--- src/rtl/gpu_pkg.sv ---
// rtl/gpu_pkg.sv - shared core pipeline phases and LSU state encoding
package gpu_pkg;

   localparam logic [2:0] REQUEST = 3'b011;
   localparam logic [2:0] UPDATE  = 3'b110;

   typedef enum logic [1:0] {
      IDLE       = 2'd0,
      REQUESTING = 2'd1,
      WAITING    = 2'd2,
      DONE       = 2'd3
   } lsu_state_t;

endpackage

--- src/rtl/lsu_timeout_ctr.sv ---
// rtl/lsu_timeout_ctr.sv - saturating WAITING-cycle counter with expiry flag
module lsu_timeout_ctr #(
   parameter int TIMEOUT_CYC = 0
) (
   input  logic clk,
   input  logic reset_n,
   input  logic clear,
   input  logic count,
   output logic expire
);

   generate
      if (TIMEOUT_CYC == 0) begin : g_off
         // Timeout disabled: no storage, never expires.
         logic unused_in;
         assign unused_in = clk ^ reset_n ^ clear ^ count;
         assign expire    = 1'b0;
      end else begin : g_on
         localparam int            CW   = $clog2(TIMEOUT_CYC + 1);
         localparam logic [CW-1:0] LAST = CW'(TIMEOUT_CYC - 1);

         logic [CW-1:0] cnt_q;
         logic [CW-1:0] cnt_d;

         // Next count: clear wins, otherwise step and stick at the last value.
         always_comb begin
            cnt_d = cnt_q;
            if (clear) begin
               cnt_d = '0;
            end else if (count && (cnt_q != LAST)) begin
               cnt_d = cnt_q + 1'b1;
            end
         end

         // Count register.
         always_ff @(posedge clk or negedge reset_n) begin
            if (!reset_n) begin
               cnt_q <= '0;
            end else begin
               cnt_q <= cnt_d;
            end
         end

         assign expire = (cnt_q == LAST);
      end
   endgenerate

endmodule

--- src/rtl/lsu_unit.sv ---
// rtl/lsu_unit.sv - per-thread load/store unit with optional response timeout
module lsu_unit
   import gpu_pkg::*;
#(
   parameter int ADDR_W      = 8,
   parameter int DATA_W      = 8,
   parameter int TIMEOUT_CYC = 0
) (
   input  logic              clk,
   input  logic              reset_n,
   input  logic              enable,
   input  logic [2:0]        core_state,
   input  logic              decoded_mem_read_enable,
   input  logic              decoded_mem_write_enable,
   input  logic [DATA_W-1:0] rs,
   input  logic [DATA_W-1:0] rt,
   output logic              mem_read_valid,
   output logic [ADDR_W-1:0] mem_read_address,
   input  logic              mem_read_ready,
   input  logic [DATA_W-1:0] mem_read_data,
   output logic              mem_write_valid,
   output logic [ADDR_W-1:0] mem_write_address,
   output logic [DATA_W-1:0] mem_write_data,
   input  logic              mem_write_ready,
   output logic [1:0]        lsu_state,
   output logic [DATA_W-1:0] lsu_out,
   output logic              lsu_error
);

   lsu_state_t        state_q,    state_d;
   logic              rd_valid_q, rd_valid_d;
   logic [ADDR_W-1:0] rd_addr_q,  rd_addr_d;
   logic              wr_valid_q, wr_valid_d;
   logic [ADDR_W-1:0] wr_addr_q,  wr_addr_d;
   logic [DATA_W-1:0] wr_data_q,  wr_data_d;
   logic [DATA_W-1:0] out_q,      out_d;
   logic              err_q,      err_d;

   logic ctr_clear;
   logic ctr_count;
   logic ctr_expire;

   // Only the low ADDR_W bits of rs form the address.
   logic unused_rs;
   assign unused_rs = ^rs;

   lsu_timeout_ctr #(
      .TIMEOUT_CYC (TIMEOUT_CYC)
   ) u_timeout_ctr (
      .clk     (clk),
      .reset_n (reset_n),
      .clear   (ctr_clear),
      .count   (ctr_count),
      .expire  (ctr_expire)
   );

   // Next-state and output computation; enable low leaves everything as is.
   always_comb begin
      state_d    = state_q;
      rd_valid_d = rd_valid_q;
      rd_addr_d  = rd_addr_q;
      wr_valid_d = wr_valid_q;
      wr_addr_d  = wr_addr_q;
      wr_data_d  = wr_data_q;
      out_d      = out_q;
      err_d      = err_q;
      ctr_clear  = 1'b0;
      ctr_count  = 1'b0;
      if (enable) begin
         unique case (state_q)
            IDLE: begin
               if ((core_state == REQUEST) &&
                   (decoded_mem_read_enable || decoded_mem_write_enable)) begin
                  state_d = REQUESTING;
                  err_d   = 1'b0;
               end
            end
            REQUESTING: begin
               // Load takes priority when both decode flags are set.
               if (decoded_mem_read_enable) begin
                  rd_valid_d = 1'b1;
                  rd_addr_d  = rs[ADDR_W-1:0];
                  ctr_clear  = 1'b1;
                  state_d    = WAITING;
               end else if (decoded_mem_write_enable) begin
                  wr_valid_d = 1'b1;
                  wr_addr_d  = rs[ADDR_W-1:0];
                  wr_data_d  = rt;
                  ctr_clear  = 1'b1;
                  state_d    = WAITING;
               end
            end
            WAITING: begin
               ctr_count = 1'b1;
               // A ready arriving on the expiry cycle still completes normally.
               if (rd_valid_q && mem_read_ready) begin
                  rd_valid_d = 1'b0;
                  out_d      = mem_read_data;
                  state_d    = DONE;
               end else if (wr_valid_q && mem_write_ready) begin
                  wr_valid_d = 1'b0;
                  state_d    = DONE;
               end else if (ctr_expire) begin
                  rd_valid_d = 1'b0;
                  wr_valid_d = 1'b0;
                  err_d      = 1'b1;
                  state_d    = DONE;
               end
            end
            DONE: begin
               if (core_state == UPDATE) begin
                  state_d = IDLE;
               end
            end
            default: state_d = IDLE;
         endcase
      end
   end

   // State and registered outputs; reset aborts any in-flight operation.
   always_ff @(posedge clk or negedge reset_n) begin
      if (!reset_n) begin
         state_q    <= IDLE;
         rd_valid_q <= 1'b0;
         rd_addr_q  <= '0;
         wr_valid_q <= 1'b0;
         wr_addr_q  <= '0;
         wr_data_q  <= '0;
         out_q      <= '0;
         err_q      <= 1'b0;
      end else begin
         state_q    <= state_d;
         rd_valid_q <= rd_valid_d;
         rd_addr_q  <= rd_addr_d;
         wr_valid_q <= wr_valid_d;
         wr_addr_q  <= wr_addr_d;
         wr_data_q  <= wr_data_d;
         out_q      <= out_d;
         err_q      <= err_d;
      end
   end

   assign mem_read_valid    = rd_valid_q;
   assign mem_read_address  = rd_addr_q;
   assign mem_write_valid   = wr_valid_q;
   assign mem_write_address = wr_addr_q;
   assign mem_write_data    = wr_data_q;
   assign lsu_state         = state_q;
   assign lsu_out           = out_q;
   assign lsu_error         = err_q;

endmodule
--- config.mk ---
export PLATFORM = asap7
export DESIGN_NAME = lsu_unit
export DESIGN_NICKNAME = d
export VERILOG_FILES = /design/src/rtl/gpu_pkg.sv /design/src/rtl/lsu_timeout_ctr.sv /design/src/rtl/lsu_unit.sv
export SDC_FILE = /design/constraint.sdc
export NUM_CORES = 1
export LEC_CHECK = 0
export BUFFER_PORTS_ARGS = -buffer_cell BUFx2_ASAP7_75t_R
export CORE_ASPECT_RATIO = 0.7
export CORE_MARGIN = 1
export CORE_UTILIZATION = 50
export CORNER = BC
export CTS_BUF_LIST = BUFx4_ASAP7_75t_R BUFx8_ASAP7_75t_R
export DETAILED_ROUTE_END_ITERATION = 6
export PLACE_DENSITY_LB_ADDON = 0.1
export SLEW_MARGIN = 20
export SYNTH_ARGS = -nofsm -noshare
export SYNTH_HDL_FRONTEND = slang
export SYNTH_SLANG_ARGS = --single-unit
export TNS_END_PERCENT = 1
--- constraint.sdc ---
# times in ps, capacitances in fF
create_clock -name clk -period 260 [get_ports clk]
set_input_delay 13 -clock clk [delete_from_list [all_inputs] [get_ports clk]]
set_output_delay 13 -clock clk [all_outputs]
set_load 10 [all_outputs]
### After elaboration in Yosys (flattened, before gate mapping)

Cells that the tools add are included.

| storage, ports and cells | value |
|---|---|
| bits of input ports | 34 |
| output and inout bits | 37 |
| flip-flop bits (word level) | 36 |

| operators by class | value |
|---|---|
| equality and inequality tests | 15 |
| reduce and logical (&&, ||, !) cells | 12 |
| multiplexer cells | 15 |
| bitwise operators | 1 |

Operators with widths:

| operator | count |
|---|---|
| 2-bit != test (second input constant) | 8 |
| 2-bit 2-to-1 mux | 6 |
| 2-bit one-hot mux with 4 select lines | 1 |
| 4-bit AND reduction | 2 |
| 1-bit 2-to-1 mux | 6 |
| 3-bit != test (second input constant) | 2 |
| 3-bit AND reduction | 2 |
| 6-bit AND reduction | 1 |
| 5-bit AND reduction | 1 |
| 2-bit equality test (second input constant) | 2 |
| 1-bit one-hot mux with 2 select lines | 2 |
| 3-bit by 2-bit equality test with 1-bit output (second input constant) | 1 |
| 3-bit equality test (second input constant) | 1 |
| 1-bit logical AND | 3 |
| 2-bit by 1-bit equality test with 1-bit output (second input constant) | 1 |
| 2-bit logical NOT | 1 |
| 2-bit nonzero test | 1 |
| 1-bit logical OR | 1 |
| 1-bit NOT | 1 |

### Depth between registers and ports, before layout

Gate-level depths: netlist of the first run.

| logic depth | value |
|---|---|
| depth in word-level cells | 4 |
| gate-level depth with buffers | 7 |

### By module

From an unflattened synthesis of the first run, not the netlist that was laid out.

| unflattened totals | value |
|---|---|
| cell total of the unflattened synthesis | 189 |
| area total of the unflattened synthesis | 26.711 um2 |

Modules (own cells, without submodules):

| module | instances | area an instance (um2) | sequential area each (um2) | cells an instance |
|---|---|---|---|---|
| lsu_unit | 1 | 26.594 | 14.026 | 187 |
| lsu_timeout_ctr | 1 | 0.117 | 0.000 | 2 |

### Least setup slack after synthesis of the first run

No wires, ideal clock.

| timing | value |
|---|---|
| path kind | register to register |
| start | register state_q[0], in the netlist lsu_state[0] |
| end | register out_q[6], in the netlist lsu_out[6] |
| arrival | 171.7 ps |
| setup time | 14.6 ps |
| buffers on the path | 2 |
| period minus slack after synthesis | 186.3 ps |
| stages on the path, launching flop included | 7 |
| path slack | 73.7 ps |
| path through | DFFASRHQNx1 > INVx2 > OR4x1 > BUFx6f > BUFx4f > NAND2x1 > OA21x2 |

| on the way | value |
|---|---|
| word-level cells in the longest chain between the ends | 2 |

RTL lines:

| what | RTL line | RTL |
|---|---|---|
| from (decl) | lsu_unit.sv:30 | `lsu_state_t state_q, state_d;` |
| from (signal assigned) | lsu_unit.sv:132 | `state_q <= state_d;` |
| 2-bit equality test | lsu_unit.sv:70 | `unique case (state_q)` |
| 3-bit AND reduction (no source line) | -- |  |
| to (signal assigned) | lsu_unit.sv:138 | `out_q <= out_d;` |
| to (decl) | lsu_unit.sv:36 | `logic [DATA_W-1:0] out_q, out_d;` |

Every way passes these cells.
A chain may end at the register's enable or synchronous reset.

### Worst setup path in the final report of the first run

| timing | value |
|---|---|
| start | register state_q[1], in the netlist lsu_state[1] |
| end | register wr_data_q[7], in the netlist mem_write_data[7] |

| on the way | value |
|---|---|
| word-level cells in the longest chain between the ends | 2 |

RTL lines:

| what | RTL line | RTL |
|---|---|---|
| 2-bit by 1-bit equality test with 1-bit output | lsu_unit.sv:70 |  |
| 4-bit AND reduction (no source line) | -- |  |
| to (signal assigned) | lsu_unit.sv:137 | `wr_data_q <= wr_data_d;` |
| to (decl) | lsu_unit.sv:35 | `logic [DATA_W-1:0] wr_data_q, wr_data_d;` |

Every way passes these cells.

==> results.cfg, run 1 <==
[logic_synthesis]
synth_area_leaders = DFFASRHQNx1 (55%), OA21x2 (9.8%), NAND2x1 (9.1%)
seq_area_frac_synth_pct = 54.8
synth_area_sq_um = 24.9
yosysTopAreaCell = DFFASRHQNx1
synth_ff_type = DFFASRHQNx1
ys_ff_latch = 36
ys_types = 26
yosys-top-cells-count = INVx1 (39), DFFASRHQNx1 (36), NAND2x1 (26)
synth_area_per_cell_sq_um = 0.145
yosys_warnings = 1
syn_inst = 172
synth_top_cell_area_share_pct = 54.8
async_reset_ff_share_pct = 100
yosys.cell_count.top_type = INVx1

[timing]
fin_skew_ps = 2.46
finalCriticalPeriod_ps = 203
rsz0062_at_grt = no
setup_violations = 0
finalCritPeriodShare_pct = 78.0
hold_violations = 0
drv_slew = 0
clock.fmax_mhz = 4930
tightest_slew_ps = 118
setup_tns_ps = 0
relSlewSlack_pct = 63.2

[clocking]
cts_buffer_depth = 2
numCtsBuffers = 5
postCtsSetupBuffers = 0
cts_sinks = 36
worstSkewPairLatency_ps = 41
cts_tree = done
root_buffer = BUFx4
htree_levels = 2
cts.clk_slew.worst_paths_ps = 16

[setup_path]
path_class = reg2reg
critical_path.max_fanout = 33
rrSetupSlack_ps = 57
crit_required_ps = 288
r2r_cells = 5
worst_setup_path_start_kind = flop
crit_arrival_ps = 231
startpoint = lsu_state[1]
critPathCaptureType = flop
timing.rr.start = lsu_state[1]
r2r_end = mem_write_data[7]

[outcome]
outcome = finished, final reports clean

[pwr]
pwr-share-comb_pct = 57.0
intPower_w = 0.000725
power.density_nw_per_um2 = 39000
swShare_pct = 48.6
max-vdd-ir-drop_uv = 13400
power.total_w = 0.00141
pwr-share-clk_pct = 10.8
p_leak_nw = 17.4
p_seq_share_pct = 32.2
switching_power_w = 0.000685

[cells_and_area]
final_nets = 360
area_growth_pct = 45.4
antenna_cells = 0
layout-drive-gt1-share_pct = 48.6

[drt]
ant_nets = 0
routed_wl_um = 501
wire_per_inst_um = 1.36
avgViaCountPerCell = 5.31
drtPass1Iterations = 2
vias = 1961
drtIter0Drc = 59
drc_errors = 0

[job]
drv_cap = 0

[floorplan]
die_height_um = 7.90
dieWidth_um = 10.4
core-area_sq_um = 47.5
die_area_sq_um = 82.4
core.rowCount = 21
initial_core_util_pct = 52.4
pin_count = 71

[min_path]
hold_class = in2async

[placed_design]
io_buffer_count = 69
gp_congestion = 0.493
dp_hpwl_um = 346

[global_route]
overflow = 0
grt.total_usage_pct = 8.22
grt_pass1_vias = 2057
grt_pass1_wl_um = 867
grt_max_degree = 37
[metrics by stage]
step / hold slack [ps] / std cells / setup slack (ps) / utilization, % / area, sq um
2_1_floorplan: -3.90 / 207 / 73.7 / - / 26.4
3_3_place_gp: 29.3 / 309 / 68.1 / 66.3 / 31.5
3_5_place_dp: 29.5 / 309 / 67.7 / 66.3 / 31.5
4_1_cts: 3.75 / 369 / 64.7 / 76.3 / 36.2
5_1_grt: 4.63 / 369 / 55.7 / 76.3 / 36.2
6_report: 1.12 / 369 / 57.3 / 76.3 / 36.2
[per-layer routing]
layer,GRT usage (%),up-vias,routed length [um]
M1,-,791,-
M2,17.5,992,188
M3,15.5,135,214
M4,4.18,43,63
M5,3.54,0,35
M6,0,0,0
M7,0,-,0
[cell type report]
type | count | area [sq um]
clock buffer | 7 | 0.860
clock inverter | 1 | 0.0729
fill | 242 | 11.3
inverter | 42 | 1.95
multi-input combinational | 82 | 7.90
sequential | 36 | 13.6
tap | 42 | 1.22
tie | 37 | 1.62
timing repair buffer | 122 | 8.91
[cell usage in the layout (no fill, tap or decap)]
cell type    instances
BUFx8                2
AND3x1               2
AOI22x1              1
TIEHIx1             36
OA211x2              2
INVx6                1
AND4x1               2
BUFx2              121
OR4x1                2
DFFASRHQNx1         36
AO221x1              1
NOR2x1               9
OAI22x1              1
AOI21x1              1
OAI21x1              1
INVx1               39
AO21x1               9
INVx3                2
BUFx3                1
OA21x2              24
OR5x1                1
INVx2                1
NAND2x1             26
TIELOx1              1
BUFx4                5
[cell families (layout without fill, tap and decap cells)]
group | after synthesis | after routing | synth area share [%]
simple gates | 42 | 42 | 15.1
buf+inv | 52 | 172 | 13.1
flops | 36 | 36 | 54.8
compound gates | 40 | 40 | 16.6
other cells | 2 | 37 | 0.351
[state kept, by name, summed over array words and instances (netlist names)]
register	count
lsu_state	2
mem_read_address	8
mem_write_data	8
mem_write_valid	1
lsu_out	8
mem_read_valid	1
mem_write_address	8
[power by group through the flow]
stage / Sequential [W] / Combinational, W / Clock (W)
finish: 0.000455 / 0.000804 / 0.000152
CTS: 0.000455 / 0.000805 / 0.000153
floorplan: 0.000444 / 0.000653 / 0
global placement: 0.000460 / 0.000778 / 0
global route: 0.000461 / 0.000827 / 0.000159
detailed placement: 0.000460 / 0.000782 / 0
[critical path: stages (launching register included)]
cell,delay [ps]
DFFASRHQNx1,68
INVx6,10
OR5x1,29
BUFx3,34
NAND2x1,18
OA21x2,17
[how the worst max path moves through the flow]
stage / to / slack (ps) / cells after the start
floorplan: lsu_out[6] / 74 / 6
global placement: mem_write_data[0] / 68 / 5
detailed placement: mem_write_data[4] / 68 / 5
CTS: mem_write_data[3] / 65 / 5
global route: mem_write_address[0] / 56 / 5
finish: mem_write_data[7] / 57 / 5
[repair_timing]
action | 4_1_cts | 5_1_grt
hold endpoints to repair | 69 | 0
resized for setup | 0 | 0
hold buffers | 52 | 0
(Power assumes the default switching activity.)
==> inputs of run 2 (changes only) <==
--- a/config.mk
+++ b/config.mk
@@ -5,10 +5,11 @@
 export SDC_FILE = /design/constraint.sdc
 export NUM_CORES = 1
 export LEC_CHECK = 0
+export ABC_AREA = 1
 export BUFFER_PORTS_ARGS = -buffer_cell BUFx2_ASAP7_75t_R
 export CORE_ASPECT_RATIO = 0.7
 export CORE_MARGIN = 1
-export CORE_UTILIZATION = 50
+export CORE_UTILIZATION = 48
 export CORNER = BC
 export CTS_BUF_LIST = BUFx4_ASAP7_75t_R BUFx8_ASAP7_75t_R
 export DETAILED_ROUTE_END_ITERATION = 6
==> constraint.sdc (replaced) <==
# times in ps, capacitances in fF
create_clock -name clk -period 170 [get_ports clk]
set_input_delay 8.5 -clock clk [delete_from_list [all_inputs] [get_ports clk]]
set_output_delay 8.5 -clock clk [all_outputs]
set_load 10 [all_outputs]
==> results.cfg, run 2 <==
[global_route]
overflow = 0
grt_max_degree = 36
grt.total_usage_pct = 7.57
grt_pass1_vias = 2105
grt_pass1_wl_um = 880

[clocking]
cts_tree = done
postCtsSetupBuffers = 0
cts_buffer_depth = 2
numCtsBuffers = 5
hold_buffers = 51
worstSkewPairLatency_ps = 41
htree_levels = 2
root_buffer = BUFx4
cts_resized = 0
cts.clk_slew.worst_paths_ps = 16
cts_sinks = 36

[timing]
finalCritPeriodShare_pct = 96.4
finalCriticalPeriod_ps = 164
relSlewSlack_pct = 64.4
setup_tns_ps = 0
drv_slew = 0
fin_skew_ps = 2.27
rsz0062_at_grt = no
tightest_slew_ps = 114
setup_violations = 0
hold_violations = 0
clock.fmax_mhz = 6100
fin_ws_ps = 6.11

[drt]
wire_per_inst_um = 1.33
routed_wl_um = 524
ant_nets = 0
avgViaCountPerCell = 5.46
vias = 2152
drtPass1Iterations = 2
drc_errors = 0
drtIter0Drc = 38

[logic_synthesis]
yosys_warnings = 1
yosys-top-cells-count = INVx1 (41), DFFASRHQNx1 (36), NAND2x1 (25)
synth_area_sq_um = 26.4
ys_types = 23
synth_top_cell_area_share_pct = 51.6
synth_ff_type = DFFASRHQNx1
ys_ff_latch = 36
synth_area_per_cell_sq_um = 0.140
yosys.cell_count.top_type = INVx1
syn_inst = 189
yosysTopAreaCell = DFFASRHQNx1
async_reset_ff_share_pct = 100
synth_area_leaders = DFFASRHQNx1 (52%), OAI21x1 (9.3%), NAND2x1 (8.3%)
seq_area_frac_synth_pct = 51.6

[job]
drv_cap = 0

[pwr]
power.total_w = 0.00209
max-vdd-ir-drop_uv = 18700
p_leak_nw = 17.6
power.density_nw_per_um2 = 54500

[cells_and_area]
fin_util_pct = 73.4
fillCellCount = 304
stdcell_area_sq_um = 38.4
layout-drive-gt1-share_pct = 40.9
final_common_cell = BUFx2
final_cell_mix = BUFx2 (121), INVx1 (41), DFFASRHQNx1 (36), TIEHIx1 (36), NAND2x1 (25)
antenna_cells = 0
final_nets = 383
area_growth_pct = 45.1

[min_path]
hold_class = in2reg

[outcome]
outcome = finished, final reports clean

[placed_design]
dpl_worst_slack_ps = 10.2
io_buffer_count = 69
place_area_sq_um = 33.8
dp_hpwl_um = 391
gp_congestion = 0.501

[setup_path]
path_class = reg2reg
critPathCaptureType = flop
crit_required_ps = 197
critical_path.max_fanout = 17
crit_arrival_ps = 191
worst_setup_path_start_kind = flop

[floorplan]
initial_core_util_pct = 50.6
core.rowCount = 22
die_area_sq_um = 89.2
die_height_um = 8.21
core-area_sq_um = 52.3
dieWidth_um = 10.9
pin_count = 71
==> run 2: routing by layer <==
| layer | wire length (um) | global-route usage [%] | share of wire [%] | vias up |
|---|---|---|---|---|
| M7 | 0 | 0 | 0 | - |
| M6 | 0 | 0 | 0 | 0 |
| M5 | 36 | 3.84 | 6.9 | 0 |
| M4 | 54 | 3.31 | 10 | 43 |
| M3 | 232 | 14.0 | 44 | 134 |
| M2 | 200 | 16.4 | 38 | 1125 |
| M1 | - | - | - | 850 |
==> run 2: final timing paths <==
check / start / end / slack [ps] / cells after the start
worst max register to register: lsu_state[1] / mem_write_data[3] / 6 / 6
worst max-delay path: lsu_state[1] / mem_write_data[3] / 6 / 6
worst min register to register: mem_write_address[1] / mem_write_address[1] / 39 / 1
min in group asynchronous: reset_n / mem_write_address[4] / 10 / 3
max in group asynchronous: reset_n / mem_write_data[3] / 111 / 4
worst min-delay path: mem_read_data[6] / lsu_out[6] / 0.9 / 4
==> run 2: kinds of logic after synthesis <==
kind of cell	count (synthesis)	synth area share, %
buf+inv	54	12.2
simple gates	53	18.1
compound gates	44	17.7
flops	36	51.6
other cells	2	0.331
==> run 2: cell type report <==
class,instances,area [sq um],area share [%]
Clock buffer,6,0.612,1.60
Clock inverter,2,0.131,0.342
Inverter,44,2.00,5.21
Multi-Input combinational cell,97,9.46,24.7
Sequential cell,36,13.6,35.6
Tap cell,44,1.28,3.34
Tie cell,37,1.62,4.22
Timing Repair Buffer,128,9.61,25.0
==> run 2: worst max-delay path: stages (launching register included) <==
cell         delay, ps
DFFASRHQNx1         51
INVx4               12
NOR2x2              11
AND4x1              30
BUFx6f              22
NAND2x1             12
OAI21x1              7
==> run 2: metrics by stage <==
stage | cells | hold slack, ps
5_1_grt | 394 | 0.688
6_report | 394 | 0.855
3_3_place_gp | 334 | 23.9
3_5_place_dp | 334 | 24.2
4_1_cts | 393 | 0.266
2_1_floorplan | 224 | -8.40
==> run 2: power by group <==
group / leakage (nW) / total (W) / internal, W / switching (W)
sequential: 4.14 / 0.000658 / 0.000544 / 0.000114
clock: 0.538 / 0.000196 / 0.0000892 / 0.000107
combinational: 12.9 / 0.00123 / 0.000366 / 0.000869
==> inputs of run 3 (changes only) <==
--- a/config.mk
+++ b/config.mk
@@ -7,7 +7,6 @@
 export LEC_CHECK = 0
 export ABC_AREA = 1
 export BUFFER_PORTS_ARGS = -buffer_cell BUFx2_ASAP7_75t_R
-export CORE_ASPECT_RATIO = 0.7
 export CORE_MARGIN = 1
 export CORE_UTILIZATION = 48
 export CORNER = BC
==> results.cfg, run 3 (synthesis results as in run 2) <==
[outcome]
outcome = finished, final reports clean

[pwr]
p_seq_share_pct = 31.0
pwr-share-clk_pct = 11.0
swShare_pct = 51.2
pwr-share-comb_pct = 58.0
p_leak_nw = 17.9
max-vdd-ir-drop_uv = 8860
power.density_nw_per_um2 = 54700
switching_power_w = 0.00109
intPower_w = 0.00104

[drt]
routed-wl-m4_um = 55
vias = 2179
drc_errors = 0
wire_per_inst_um = 1.31
drtIter0Drc = 51
route.m3.wl_um = 254
routed_wl_um = 532
wl_m2_um = 180
drtPass1Iterations = 3
ant_nets = 0
avgViaCountPerCell = 5.37

[floorplan]
die_height_um = 9.42
dieWidth_um = 9.42
core-area_sq_um = 53.5
pin_count = 71
initial_core_util_pct = 49.4
core.rowCount = 27
die_area_sq_um = 88.7

[placed_design]
dp_hpwl_um = 393
io_buffer_count = 69
dpl_worst_slack_ps = 10.4
gp_congestion = 0.509

[cells_and_area]
fillCellCount = 305
layout-drive-gt1-share_pct = 41.2
antenna_cells = 0
area_growth_pct = 47.4
final_cell_mix = BUFx2 (121), INVx1 (41), DFFASRHQNx1 (36), TIEHIx1 (36), NAND2x1 (25)
final_nets = 385
final_common_cell = BUFx2

[timing]
hold_violations = 0
finalCriticalPeriod_ps = 165
rsz0062_at_grt = no
fin_ws_ps = 4.75
clock.fmax_mhz = 6050
fin_skew_ps = 2.04
hold_slack_ps = 0.706
setup_violations = 0
finalCritPeriodShare_pct = 97.2
tightest_slew_ps = 114
drv_slew = 0
setup_tns_ps = 0
relSlewSlack_pct = 64.3

[clocking]
worstSkewPairLatency_ps = 41
htree_levels = 2
cts_resized = 0
cts_sinks = 36
numCtsBuffers = 5
cts_buffer_depth = 2
cts_tree = done
cts.clk_slew.worst_paths_ps = 17
root_buffer = BUFx4

[job]
drv_cap = 0

[global_route]
grt_pass1_wl_um = 900
overflow = 0
grt_pass1_vias = 2185
grt_max_degree = 34
grt.total_usage_pct = 7.87

[setup_path]
worst_setup_path_start_kind = flop
path_class = reg2reg
crit_arrival_ps = 192
crit_required_ps = 197
critical_path.max_fanout = 18
critPathCaptureType = flop
r2r_cells = 5

[min_path]
hold_path_depth = 4
hold_class = in2reg
-- run 3: cell types whose count changed in the layout (fill, tap and decap cells not counted), sizes merged --
cell and change:
INV -1, BUF +3
-- run 3: timing repair --
action                                 CTS  global route
setup buffers                            0             0
hold buffers                            51             1
endpoints found under the hold margin   70             1
-- run 3: worst paths after layout --
path                                      start                    to  slack [ps]
setup / recovery                   lsu_state[0]  mem_write_address[1]           5
hold / removal                 mem_read_data[5]            lsu_out[5]         0.7
setup reg to reg                   lsu_state[0]  mem_write_address[1]           5
hold reg to reg            mem_write_address[4]  mem_write_address[4]          38
max in group asynchronous               reset_n  mem_write_address[4]         115
min in group asynchronous               reset_n   mem_read_address[6]           1
-- run 3: metal layers --
metal	vias to the layer above	track usage (%)	share of wire (%)
M7	-	0	0
M2	1150	15.6	34
M1	854	-	-
M4	46	3.82	10
M6	0	0	0
M3	129	15.4	48
M5	0	3.85	7.7
-- run 3: power by group through the flow --
stage,logic [W],clock network [W],registers [W]
6_report,0.00124,0.000235,0.000660
5_1_grt,0.00128,0.000244,0.000669
4_1_cts,0.00124,0.000235,0.000661
3_5_place_dp,0.00122,0,0.000669
3_3_place_gp,0.00121,0,0.000667
2_1_floorplan,0.000980,0,0.000650
-- run 3: critical path, stage by stage (launching register included) --
cell and delay (ps):
DFFASRHQNx1 59, NOR2x2 14, AND4x1 30, BUFx6f 23, NAND2x1 12, OAI21x1 7
-- run 3: metrics by stage --
step,power [W],instance area (sq um),std cells,util [%]
floorplan,0.00163,28.0,224,-
global placement,0.00188,34.2,346,63.9
CTS,0.00214,38.9,405,72.6
finish,0.00213,39.0,406,72.8
global route,0.00219,39.0,406,72.8
detailed placement,0.00189,34.2,346,63.9
-- run 3: area by class of cell --
class,instances,area (sq um),share of cell area [%]
Clock buffer,7,0.860,2.21
Clock inverter,1,0.0729,0.187
Inverter,44,2.00,5.13
Multi-Input combinational cell,97,9.46,24.3
Sequential cell,36,13.6,35.0
Tap cell,54,1.57,4.04
Tie cell,37,1.62,4.15
Timing Repair Buffer,130,9.72,25.0
